--- src/rtl/multicycle_control.sv ---
// Moore control FSM for the shared multicycle MIPS datapath.
// Outputs are decoded from the state register, plus mem_ready in the handshake states.
module multicycle_control #(
    parameter bit ILLEGAL_TRAP = 1'b1
) (
    input  logic       clk,
    input  logic       rst_n,
    input  logic [5:0] opcode,
    input  logic       mem_ready,
    output logic       pc_write,
    output logic       pc_write_cond,
    output logic       iord,
    output logic       mem_read,
    output logic       mem_write,
    output logic       ir_write,
    output logic       mem_to_reg,
    output logic       reg_dst,
    output logic       reg_write,
    output logic       alu_src_a,
    output logic [1:0] alu_src_b,
    output logic [1:0] alu_op,
    output logic [1:0] pc_source,
    output logic       illegal_op,
    output logic [3:0] state
);

    localparam int unsigned OP_W = 6;
    localparam int unsigned ST_W = 4;

    localparam logic [OP_W-1:0] OP_R    = 6'b000000;
    localparam logic [OP_W-1:0] OP_LW   = 6'b100011;
    localparam logic [OP_W-1:0] OP_SW   = 6'b101011;
    localparam logic [OP_W-1:0] OP_BEQ  = 6'b000100;
    localparam logic [OP_W-1:0] OP_ADDI = 6'b001000;
    localparam logic [OP_W-1:0] OP_J    = 6'b000010;

    localparam logic [1:0] SRCB_B     = 2'b00;
    localparam logic [1:0] SRCB_FOUR  = 2'b01;
    localparam logic [1:0] SRCB_IMM   = 2'b10;
    localparam logic [1:0] SRCB_IMMSH = 2'b11;

    localparam logic [1:0] ALU_ADD   = 2'b00;
    localparam logic [1:0] ALU_SUB   = 2'b01;
    localparam logic [1:0] ALU_FUNCT = 2'b10;

    localparam logic [1:0] PCSRC_ALU    = 2'b00;
    localparam logic [1:0] PCSRC_ALUOUT = 2'b01;
    localparam logic [1:0] PCSRC_JUMP   = 2'b10;

    typedef enum logic [ST_W-1:0] {
        S_FETCH  = 4'd0,
        S_DECODE = 4'd1,
        S_MEMADR = 4'd2,
        S_MEMRD  = 4'd3,
        S_MEMWB  = 4'd4,
        S_MEMWR  = 4'd5,
        S_EXEC   = 4'd6,
        S_ALUWB  = 4'd7,
        S_BRANCH = 4'd8,
        S_ADDIEX = 4'd9,
        S_ADDIWB = 4'd10,
        S_JUMP   = 4'd11,
        S_TRAP   = 4'd12
    } state_t;

    typedef struct packed {
        logic       pc_write;
        logic       pc_write_cond;
        logic       iord;
        logic       mem_read;
        logic       mem_write;
        logic       ir_write;
        logic       mem_to_reg;
        logic       reg_dst;
        logic       reg_write;
        logic       alu_src_a;
        logic [1:0] alu_src_b;
        logic [1:0] alu_op;
        logic [1:0] pc_source;
        logic       illegal_op;
    } ctrl_t;

    state_t state_q;
    state_t state_d;
    ctrl_t  ctrl_c;
    ctrl_t  ctrl_g;

    // State register
    always_ff @(posedge clk or negedge rst_n) begin
        if (!rst_n) begin
            state_q <= S_FETCH;
        end else begin
            state_q <= state_d;
        end
    end

    // Next-state and control decode
    always_comb begin
        state_d = state_q;
        ctrl_c  = '0;
        unique case (state_q)
            S_FETCH: begin
                ctrl_c.mem_read  = 1'b1;
                ctrl_c.alu_src_b = SRCB_FOUR;
                ctrl_c.alu_op    = ALU_ADD;
                ctrl_c.pc_source = PCSRC_ALU;
                ctrl_c.ir_write  = mem_ready;
                ctrl_c.pc_write  = mem_ready;
                if (mem_ready) begin
                    state_d = S_DECODE;
                end
            end
            S_DECODE: begin
                // Branch target precomputed while the opcode is decoded
                ctrl_c.alu_src_b = SRCB_IMMSH;
                ctrl_c.alu_op    = ALU_ADD;
                case (opcode)
                    OP_LW, OP_SW: state_d = S_MEMADR;
                    OP_R:         state_d = S_EXEC;
                    OP_BEQ:       state_d = S_BRANCH;
                    OP_ADDI:      state_d = S_ADDIEX;
                    OP_J:         state_d = S_JUMP;
                    default:      state_d = S_TRAP;
                endcase
            end
            S_MEMADR: begin
                ctrl_c.alu_src_a = 1'b1;
                ctrl_c.alu_src_b = SRCB_IMM;
                ctrl_c.alu_op    = ALU_ADD;
                state_d = (opcode == OP_SW) ? S_MEMWR : S_MEMRD;
            end
            S_MEMRD: begin
                ctrl_c.mem_read = 1'b1;
                ctrl_c.iord     = 1'b1;
                if (mem_ready) begin
                    state_d = S_MEMWB;
                end
            end
            S_MEMWB: begin
                ctrl_c.reg_write  = 1'b1;
                ctrl_c.mem_to_reg = 1'b1;
                state_d = S_FETCH;
            end
            S_MEMWR: begin
                ctrl_c.mem_write = 1'b1;
                ctrl_c.iord      = 1'b1;
                if (mem_ready) begin
                    state_d = S_FETCH;
                end
            end
            S_EXEC: begin
                ctrl_c.alu_src_a = 1'b1;
                ctrl_c.alu_src_b = SRCB_B;
                ctrl_c.alu_op    = ALU_FUNCT;
                state_d = S_ALUWB;
            end
            S_ALUWB: begin
                ctrl_c.reg_write = 1'b1;
                ctrl_c.reg_dst   = 1'b1;
                state_d = S_FETCH;
            end
            S_BRANCH: begin
                ctrl_c.alu_src_a     = 1'b1;
                ctrl_c.alu_src_b     = SRCB_B;
                ctrl_c.alu_op        = ALU_SUB;
                ctrl_c.pc_write_cond = 1'b1;
                ctrl_c.pc_source     = PCSRC_ALUOUT;
                state_d = S_FETCH;
            end
            S_ADDIEX: begin
                ctrl_c.alu_src_a = 1'b1;
                ctrl_c.alu_src_b = SRCB_IMM;
                ctrl_c.alu_op    = ALU_ADD;
                state_d = S_ADDIWB;
            end
            S_ADDIWB: begin
                ctrl_c.reg_write = 1'b1;
                state_d = S_FETCH;
            end
            S_JUMP: begin
                ctrl_c.pc_write  = 1'b1;
                ctrl_c.pc_source = PCSRC_JUMP;
                state_d = S_FETCH;
            end
            S_TRAP: begin
                // Parked trap leaves only reset as the way out
                ctrl_c.illegal_op = 1'b1;
                state_d = ILLEGAL_TRAP ? S_TRAP : S_FETCH;
            end
            default: begin
                state_d = S_FETCH;
            end
        endcase
    end

    // Reset gates every control so no enable escapes during the reset cycle
    assign ctrl_g = rst_n ? ctrl_c : '0;

    assign pc_write      = ctrl_g.pc_write;
    assign pc_write_cond = ctrl_g.pc_write_cond;
    assign iord          = ctrl_g.iord;
    assign mem_read      = ctrl_g.mem_read;
    assign mem_write     = ctrl_g.mem_write;
    assign ir_write      = ctrl_g.ir_write;
    assign mem_to_reg    = ctrl_g.mem_to_reg;
    assign reg_dst       = ctrl_g.reg_dst;
    assign reg_write     = ctrl_g.reg_write;
    assign alu_src_a     = ctrl_g.alu_src_a;
    assign alu_src_b     = ctrl_g.alu_src_b;
    assign alu_op        = ctrl_g.alu_op;
    assign pc_source     = ctrl_g.pc_source;
    assign illegal_op    = ctrl_g.illegal_op;
    assign state         = ST_W'(state_q);

endmodule
--- config.mk ---
export PLATFORM = asap7
export DESIGN_NAME = multicycle_control
export DESIGN_NICKNAME = d
export VERILOG_FILES = /design/src/rtl/multicycle_control.sv
export SDC_FILE = /design/constraint.sdc
export NUM_CORES = 1
export LEC_CHECK = 0
export BUFFER_PORTS_ARGS = -buffer_cell BUFx2_ASAP7_75t_R
export CAP_MARGIN = 15
export CELL_PAD_IN_SITES_DETAIL_PLACEMENT = 0
export CELL_PAD_IN_SITES_GLOBAL_PLACEMENT = 1
export CORE_MARGIN = 1
export CORE_UTILIZATION = 39
export CORNER = TC
export DETAILED_ROUTE_END_ITERATION = 8
export GPL_ROUTABILITY_DRIVEN = 0
export PLACE_DENSITY_LB_ADDON = 0.1
export SLEW_MARGIN = 10
export SYNTH_ARGS = -nofsm -noshare
export SYNTH_HDL_FRONTEND = slang
export SYNTH_SLANG_ARGS = --single-unit
export TNS_END_PERCENT = 30
--- constraint.sdc ---
# times in ps, capacitances in fF
create_clock -name clk -period 710 [get_ports clk]
set_clock_uncertainty 15 [all_clocks]
set_input_delay 35.5 -clock clk [delete_from_list [all_inputs] [get_ports clk]]
set_output_delay 35.5 -clock clk [all_outputs]
set_load 0.5 [all_outputs]
Word level (Yosys, flattened, before mapping). Index checks and enable logic that the tools add are counted.

Bits in read-only memories: 0. Input bits: 9. Memories kept: 0. Register bits: 4. Bits in writable memories: 0. Bits in latches: 0. Output and inout port bits: 21.

$add $sub $neg: 0. Mux-type cells: 20. Bitwise operators: 0. Equal/unequal tests: 20. Multipliers: 0. $lt $le $gt $ge: 0. Divide/modulo/power cells: 0. Shift-type cells: 0. Reduce and logical (&&, ||, !) cells: 9.

Operator list (number): one-hot mux 4 bit (5 select lines) (2); one-hot mux 4 bit (8 select lines) (1); == test 4 bit (second input constant) (5); two-way mux 17 bit (1); == test 4 x 3 -> 1 bit (second input constant) (4); == test 6 bit (second input constant) (2); two-way mux 4 bit (3); two-way mux 1 bit (10); == test 4 x 2 -> 1 bit (second input constant) (2); OR reduction 2 bit (4); == test 6 x 2 -> 1 bit (second input constant) (1); == test 6 x 3 -> 1 bit (second input constant) (1); == test 6 x 4 -> 1 bit (second input constant) (1); zero test 6 bit (1); != test 2 bit (second input constant) (3); == test 4 x 1 -> 1 bit (second input constant) (1); zero test 4 bit (1); one-hot mux 2 bit (2 select lines) (1); OR reduction 4 bit (1); two-way mux 3 bit (1); AND reduction 3 bit (1); OR reduction 3 bit (1); one-hot mux 1 bit (2 select lines) (1).

Logic depth before layout (Yosys ltp). Gate-level depths: netlist (run 1).

Depth in word-level cells: 4. Mapped depth: 6.

Worst setup path before layout (run 1). Ideal clock, no wire load.

Path kind: register to output. From: reg state_q[1] (netlist: state[1]). To: out reg_write. Slack: 464.5 ps. Data arrival time: 195.0 ps. Required time: 659.5 ps. Stages on the path, launching flop included: 6. Cells stage by stage: DFFASRHQNx1 > BUFx6f > AND2x2 > AO21x1 > AO32x1 > AND2x2.

Longest elaborated chain between the ends: 4.

Ends and longest elaborated chain: from (decl) (line 83) `state_t state_q;`; from (signal assigned) (line 93) `state_q <= state_d;`; == test 4 x 3 -> 1 bit / == test 4 bit (equally long branches) (line 101) `unique case (state_q)`; OR reduction 3 bit (no source line) *; two-way mux 1 bit * (line 101); two-way mux 17 bit * (line 197) `assign ctrl_g = rst_n ? ctrl_c : '0;`; to (decl) (line 18) `output logic reg_write,`.

Mark *: on every way between the ends. The rest lies on a longest branch, timed or not.

Worst setup path after layout (run 1).
From: reg state_q[2] (netlist: state[2]). To: out reg_write.

Same word-level chain as after synthesis.

==> flow_metrics.env, run 1 <==
export IMPL_worst_slew_pin_slew_ps=152
export IMPL_seqCellArea_um2=1.52
export IMPL_slew_violations=0
export IMPL_fin_crit_sh_pct=49.6
export IMPL_io_buffers=29
export IMPL_antenna_cells=0
export IMPL_r2r_start="state[2]"
export IMPL_drv_cap=0
export IMPL_worst_slack_ps=358
export IMPL_async_flop_share_pct=100
export IMPL_fmax_mhz=2840
export IMPL_path_common_cell="AND2x2"
export IMPL_pin_count=30
export IMPL_rrSetupSlack_ps=418
export IMPL_cts_tree="built"
export IMPL_cts_resized_gates=0
export IMPL_ys_ff_latch=4
export IMPL_yosysTopAreaCellShare_pct=15.6
export IMPL_drive_gt1_share_pct=52.7
export IMPL_synth_most_common_cell="AND3x1"
export IMPL_crit_fanout=16
export IMPL_synth_distinct_cells=32
export IMPL_totalWireLength_um=224
export IMPL_setup_viol=0
export IMPL_cpPeakStageDelay_ps=120
export IMPL_die_w_um=6.99
export IMPL_pre_cts_ws_ps=397
export IMPL_vias_per_cell=6.11
export IMPL_area_growth_pct=27.3
export IMPL_clkTransAtPathRegs_ps=9
export IMPL_wl_per_cell_um=1.51
export IMPL_cp_required_ps=660
export IMPL_mappedNetlistArea_um2=9.71
export IMPL_startpoint_type="flop"
export IMPL_grt_pass1_vias=828
export IMPL_numCtsBuffers=3
export IMPL_hold_class="input port to async pin"
export IMPL_synth_largest_area_cell="DFFASRHQNx1"
export IMPL_p_per_area_nw_per_um2=6180
export IMPL_dp_final_hpwl_um=174
export IMPL_slew_headroom_pct=52.6
export IMPL_fp_dieH_um=6.99
export IMPL_grt_overflow=0
export IMPL_die_area_um2=48.8
export IMPL_rsz0062_at_grt="no"
export IMPL_root_buffer="BUFx2"
export IMPL_htreeDepth=1
export IMPL_path_cells="INVx3, AND2x2, AO21x1, AO32x1, AND2x2, BUFx2"
export IMPL_synthCells=84
export IMPL_syn_area_per_cell_um2=0.116
export IMPL_largest_reg_flops=4
export IMPL_firstDrtPassIters=2
export IMPL_reg2reg_depth=5
export IMPL_status="finished, final reports clean"
export IMPL_ys_flop_type="DFFASRHQNx1"
export IMPL_vias=905
export IMPL_drc=0
export IMPL_min_period_ps=352
export IMPL_yosysSeqAreaShare_pct=15.6
export IMPL_arrival_ps=302
export IMPL_clock_sinks=4
export IMPL_power_mw=0.0764
export IMPL_fin_nets=123
export IMPL_fillers=170
export IMPL_ant_nets=0
export IMPL_start_util_pct=40.7
export IMPL_grt_first_pass_wirelength_um=368
export IMPL_grt_total_usage_pct=5.52
export IMPL_cpMaxStageDelayCell="DFFASRHQNx1"
export IMPL_synth_top_cells_by_count="13 x AND3x1, 9 x AND2x2, 7 x AO21x1, 4 x BUFx2, 4 x DFFASRHQNx1"
export IMPL_yosysWarnings=1
export IMPL_p_leak_nw=10.6
export IMPL_ir_worst_vdd_uv=2140
export IMPL_drt_initial_drc_count=48
export IMPL_multi_input_area_um2=6.88
export IMPL_finalHoldViolations=0
export IMPL_r2r_end="state[1]"
export IMPL_cp_end_kind="output port"
export IMPL_clock_path_buffers=2
export IMPL_core_area_um2=23.9
export IMPL_synthTopCellsByArea="DFFASRHQNx1 16%, AND3x1 12%, AND2x2 8.1%, AO21x1 6.3%, AO32x1 3.6%"
export IMPL_path_class="flop to output port"
export IMPL_clk_latency_ps=34
export IMPL_fin_setup_tns_ps=0
export IMPL_rows=18
export IMPL_grt_max_degree=17
==> layout make-up <==
cell class	count	share of cell area, %
clock buffers	3	1.77
inverters	6	2.71
multi-input cells	65	55.7
flip-flops and latches	4	12.3
well taps	36	8.49
tie cells	4	1.42
repair buffers	30	17.7
==> layout by cell type, fill, tap and decap left out, types with 2 or more instances in the layout <==
master       Yosys  final
AND2x2           9      9
AND3x1          13     13
AND4x1           3      3
AO21x1           7      7
AO32x1           3      3
BUFx2            4     33
DFFASRHQNx1      4      4
INVx1            2      2
INVx2            3      3
NAND2x1          3      3
NOR2x1           3      3
OA211x2          3      3
OA21x2           2      2
OA22x2           2      2
OR3x1            3      3
OR4x1            2      2
OR5x1            2      2
TIEHIx1          1      4
==> logic make-up (layout without fill, tap and decap cells) <==
family,Yosys count,count (layout),synth area share [%]
buf+inv,14,39,13.1
flops,4,4,15.6
xor+xnor,4,4,6.91
simple gates,43,43,42.9
other cells,1,4,0.450
compound gates,18,18,21.0
==> worst max-delay path, delay by kind of cell (launching register included) <==
family          cells  cell delay (ps)
simple gates        2               52
buf+inv             2               43
compound gates      2               51
flops               1              120
==> how the worst max path moves through the flow <==
stage | endpoint | from | cells after the start | slack (ps)
after floorplan | reg_write | state[1] | 5 | 464
after global placement | reg_write | state[2] | 6 | 401
after detailed placement | reg_write | state[2] | 6 | 397
after CTS | reg_write | state[2] | 6 | 360
after global routing | reg_write | state[2] | 6 | 349
final | reg_write | state[2] | 6 | 358
==> stage by stage <==
step / util, % / instance area [µm²] / instances / hold slack (ps)
finish: 51.8 / 12.4 / 148 / 6.08
global route: 51.8 / 12.4 / 148 / 5.96
CTS: 51.8 / 12.4 / 148 / 5.82
detailed placement: 50.5 / 12.1 / 144 / 25.2
global placement: 50.5 / 12.1 / 144 / 25.1
floorplan: - / 9.84 / 87 / -0.663
==> layer usage <==
| metal | vias up | GRT usage, % | routed length [µm] |
|---|---|---|---|
| M6 | 0 | 0 | 0 |
| M1 | 355 | - | - |
| M4 | 14 | 1.43 | 16 |
| M5 | 0 | 1.89 | 7 |
| M7 | - | 0 | 0 |
| M2 | 482 | 13.0 | 92 |
| M3 | 54 | 10.6 | 107 |
==> where the power goes <==
part           leakage, nW  switching [mW]  internal, mW  total (mW)
Combinational         9.74          0.0201        0.0300      0.0501
Sequential           0.628          0.0107       0.00897      0.0197
Clock                0.205         0.00243       0.00424     0.00667
==> repair_timing <==
action,4_1_cts,5_1_grt
setup buffers,0,0
hold endpoints to repair,4,0
endpoints found under the setup margin,0,0
hold buffers,1,0
Note: power is estimated with default switching activity, not from simulation.
==> run 2, diff against run 1 <==
- CORE_UTILIZATION: 39 -> 33
- clock period: 710 -> 294 ps (I/O delays scaled with it)
==> run 2 against run 1 <==
  * Non-clock buffer count increased by 8
  * Highest routed layer unchanged
  * Total power rose to 2.6 times the previous value
  * Clock power grew 150%
  * Sequential cell count is the same
==> flow_metrics.env, run 2 (synthesis results as in run 1) <==
export IMPL_path_class="flop to output port"
export IMPL_startpoint_type="flop"
export IMPL_hold_class="input port to async pin"
export IMPL_pre_cts_ws_ps=36.6
export IMPL_layout_cells_most_common="BUFx2"
export IMPL_highest_layer="M5"
export IMPL_grt_max_degree=17
export IMPL_fin_setup_tns_ps=0
export IMPL_clock_sinks=4
export IMPL_dpl_cell_area_um2=12.5
export IMPL_largest_reg_flops=4
export IMPL_dp_cells=150
export IMPL_p_leak_nw=11.7
export IMPL_grt_first_pass_wirelength_um=404
export IMPL_route_layer_m2_wl_um=97
export IMPL_power_mw=0.196
export IMPL_dp_final_hpwl_um=191
export IMPL_status="finished, final reports clean"
export IMPL_worst_slack_ps=7.39
export IMPL_area_growth_pct=35.1
export IMPL_firstDrtPassIters=2
export IMPL_fin_nets=131
export IMPL_cp_required_ps=264
export IMPL_root_buffer="BUFx2"
export IMPL_drv_cap=0
export IMPL_p_per_area_nw_per_um2=14900
export IMPL_rows=19
export IMPL_rsz0062_at_grt="no"
export IMPL_clk_latency_ps=34
export IMPL_fin_crit_sh_pct=97.5
export IMPL_clkTransAtPathRegs_ps=10
export IMPL_vias_per_cell=5.95
export IMPL_numCtsBuffers=3
export IMPL_slew_headroom_pct=86.3
export IMPL_wl_m3_um=118
export IMPL_fmax_mhz=3490
export IMPL_arrival_ps=257
export IMPL_htreeDepth=1
export IMPL_die_area_um2=55.1
export IMPL_finalHoldViolations=0
export IMPL_die_w_um=7.42
export IMPL_ir_worst_vdd_uv=6550
export IMPL_clock_path_buffers=2
export IMPL_wl_per_cell_um=1.56
export IMPL_rrSetupSlack_ps=42
export IMPL_cp_end_kind="output port"
export IMPL_vias=940
export IMPL_fp_dieH_um=7.42
export IMPL_start_util_pct=35.4
export IMPL_wl_m4_um=23
export IMPL_core_area_um2=27.4
export IMPL_design_area_um2=13.1
export IMPL_slew_violations=0
export IMPL_holdWs_ps=9.26
export IMPL_crit_fanout=16
export IMPL_setup_viol=0
export IMPL_worst_slew_pin_slew_ps=43.9
export IMPL_grt_total_usage_pct=5.40
export IMPL_mostFrequentLayoutCells="35 x BUFx2, 13 x AND3x1, 9 x AND2x2"
export IMPL_io_buffers=29
export IMPL_totalWireLength_um=247
export IMPL_drc=0
export IMPL_final_util_pct=47.8
export IMPL_drt_initial_drc_count=23
export IMPL_ant_nets=0
export IMPL_min_period_ps=287
export IMPL_grt_pass1_vias=880
export IMPL_grt_overflow=0
export IMPL_pin_count=30
export IMPL_antenna_cells=0
export IMPL_drive_gt1_share_pct=55.8
export IMPL_finalNonFillerCells=158
export IMPL_cts_tree="built"
run 2: routing by layer:
metal  vias up  GRT usage [%]
M6           0              0
M4          12           2.25
M7           -              0
M3          64           10.3
M5           0           1.18
M1         370              -
M2         494           12.5
run 2: power breakdown:
group,switching (mW),total (mW),leakage [nW],internal [mW]
clock network,0.00623,0.0165,0.205,0.0102
logic,0.0742,0.154,10.9,0.0798
registers,0.00352,0.0251,0.628,0.0216
total,0.0840,0.196,11.7,0.112
run 2: area by class of cell:
| cell class | count | area, µm² |
|---|---|---|
| Clock buffer | 3 | 0.219 |
| Fill cell | 173 | 14.3 |
| Inverter | 6 | 0.335 |
| Multi-Input combinational cell | 65 | 6.88 |
| Sequential cell | 4 | 1.52 |
| Tap cell | 38 | 1.11 |
| Tie cell | 4 | 0.175 |
| Timing Repair Buffer | 38 | 2.89 |
run 2: repair_timing:
| action | in CTS | in global routing |
|---|---|---|
| gates resized for setup | 0 | 1 |
| endpoints found under the setup margin | 0 | 1 |
| hold buffers | 3 | 0 |
| endpoints found under the hold margin | 5 | 0 |
| setup buffers | 0 | 2 |
run 2: critical path, stage by stage, from the launching register on:
cell	delay [ps]
DFFASRHQNx1	55
BUFx4f	34
INVx3	16
AND2x2	27
AO21x1	21
AO32x1	29
AND2x2	19
BUFx2	18
run 2: worst paths after layout:
kind / cells after the start / endpoint / start
max: 7 / reg_write / state[2]
min: 3 / state[2] / rst_n
max reg2reg: 6 / state[1] / state[2]
min reg2reg: 2 / state[3] / state[3]
max in group asynchronous: 3 / state[1] / rst_n
min in group clk: 3 / state[2] / mem_ready
==> run 3, diff against run 2 <==
- GPL_TIMING_DRIVEN: unset -> 0
==> run 3 against run 2 <==
  * Register-to-register slack better by 6 ps
  * Design area up 4.1%
  * Routed wire length unchanged
==> flow_metrics.env, run 3 (synthesis results as in run 1) <==
export IMPL_power_mw=0.208
export IMPL_clkTransAtPathRegs_ps=9
export IMPL_min_period_ps=284
export IMPL_htreeDepth=1
export IMPL_holdWs_ps=11.3
export IMPL_setup_viol=0
export IMPL_totalWireLength_um=247
export IMPL_dp_cells=154
export IMPL_grt_max_degree=11
export IMPL_die_area_um2=55.1
export IMPL_root_buffer="BUFx2"
export IMPL_drc=0
export IMPL_arrival_ps=254
export IMPL_fmax_mhz=3520
export IMPL_core_area_um2=27.4
export IMPL_clk_latency_ps=34
export IMPL_clock_path_buffers=2
export IMPL_reg2reg_depth=5
export IMPL_grt_total_usage_pct=5.35
export IMPL_drive_gt1_share_pct=57.3
export IMPL_p_per_area_nw_per_um2=15200
export IMPL_finalHoldViolations=0
export IMPL_layout_cells_most_common="BUFx2"
export IMPL_vias=937
export IMPL_ir_worst_vdd_uv=5900
export IMPL_fin_nets=135
export IMPL_start_util_pct=35.4
export IMPL_grt_pass1_vias=891
export IMPL_startpoint_type="flop"
export IMPL_r2r_end="state[2]"
export IMPL_largest_reg_flops=4
export IMPL_wl_per_cell_um=1.52
export IMPL_cp_required_ps=264
export IMPL_fin_crit_sh_pct=96.5
export IMPL_numCtsBuffers=3
export IMPL_fillers=180
export IMPL_die_w_um=7.42
export IMPL_slew_headroom_pct=82.4
export IMPL_hold_class="input port to async pin"
export IMPL_vias_per_cell=5.78
export IMPL_ant_nets=0
export IMPL_drv_cap=0
export IMPL_mostFrequentLayoutCells="40 x BUFx2, 13 x AND3x1, 9 x AND2x2"
export IMPL_path_class="flop to output port"
export IMPL_antenna_cells=0
export IMPL_grt_first_pass_wirelength_um=397
export IMPL_cp_end_kind="output port"
export IMPL_worst_slew_pin_slew_ps=56.4
export IMPL_pin_count=30
export IMPL_p_leak_nw=12.6
export IMPL_crit_fanout=10
export IMPL_grt_overflow=0
export IMPL_drt_initial_drc_count=16
export IMPL_slew_violations=0
export IMPL_clock_sinks=4
export IMPL_io_buffers=29
export IMPL_area_growth_pct=40.7
export IMPL_rsz0062_at_grt="no"
export IMPL_rows=19
export IMPL_crit_start="state[1]"
export IMPL_rrSetupSlack_ps=48
export IMPL_dp_final_hpwl_um=199
export IMPL_firstDrtPassIters=2
export IMPL_fp_dieH_um=7.42
export IMPL_r2r_start="state[0]"
export IMPL_fin_setup_tns_ps=0
export IMPL_status="finished, final reports clean"
export IMPL_finalNonFillerCells=162
export IMPL_cts_tree="built"
run 3: repair_timing:
item	in CTS	in global routing
setup buffers	0	1
resized for setup	0	0
hold buffers	4	0
endpoints found under the setup margin	0	1
endpoints found under the hold margin	5	0
run 3: worst max path at each step:
stage                   endpoint  slack (ps)  depth (start not counted)
floorplan               state[1]          57                          5
global placement       reg_write          44                          6
detailed placement      state[1]          44                          5
CTS                    reg_write           6                          6
global route        pc_source[0]           4                          5
finish                 reg_write          10                          6
run 3: layout make-up:
cell class / instances / area, µm² / share of cell area (%)
Multi-Input combinational cell: 65 / 6.88 / 50.4
Tie cell: 4 / 0.175 / 1.28
Inverter: 6 / 0.335 / 2.45
Sequential cell: 4 / 1.52 / 11.1
Buffer: 8 / 0.933 / 6.83
Tap cell: 38 / 1.11 / 8.11
Clock buffer: 3 / 0.219 / 1.60
Timing Repair Buffer: 34 / 2.49 / 18.2
run 3: worst max-delay path: stages, from the launching register on:
cell and delay (ps):
DFFASRHQNx1 72, BUFx6f 32, AND2x2 28, AO21x1 21
AO32x1 29, AND2x2 19, BUFx2 18
run 3: power by group:
| part | switching [mW] | total, mW | internal (mW) |
|---|---|---|---|
| sequential | 0.00602 | 0.0276 | 0.0216 |
| clock | 0.00595 | 0.0162 | 0.0102 |
| combinational | 0.0751 | 0.164 | 0.0891 |
run 3: metrics by stage:
| stage | setup slack, ps | cell area [µm²] | utilization [%] |
|---|---|---|---|
| 6_report | 10.3 | 13.7 | 49.8 |
| 5_1_grt | 4.24 | 13.7 | 49.8 |
| 4_1_cts | 6.12 | 13.6 | 49.5 |
| 3_5_place_dp | 43.7 | 13.1 | 47.6 |
| 3_3_place_gp | 44.5 | 13.1 | 47.6 |
| 2_1_floorplan | 56.6 | 9.84 | - |
run 3: metal layers:
layer	part of all wire, %	track usage, %	wire length, µm
M2	40	12.6	99
M3	49	10.3	121
M4	6.9	1.16	17
M5	3.2	1.85	8
M6	0	0	0
M7	0	0	0
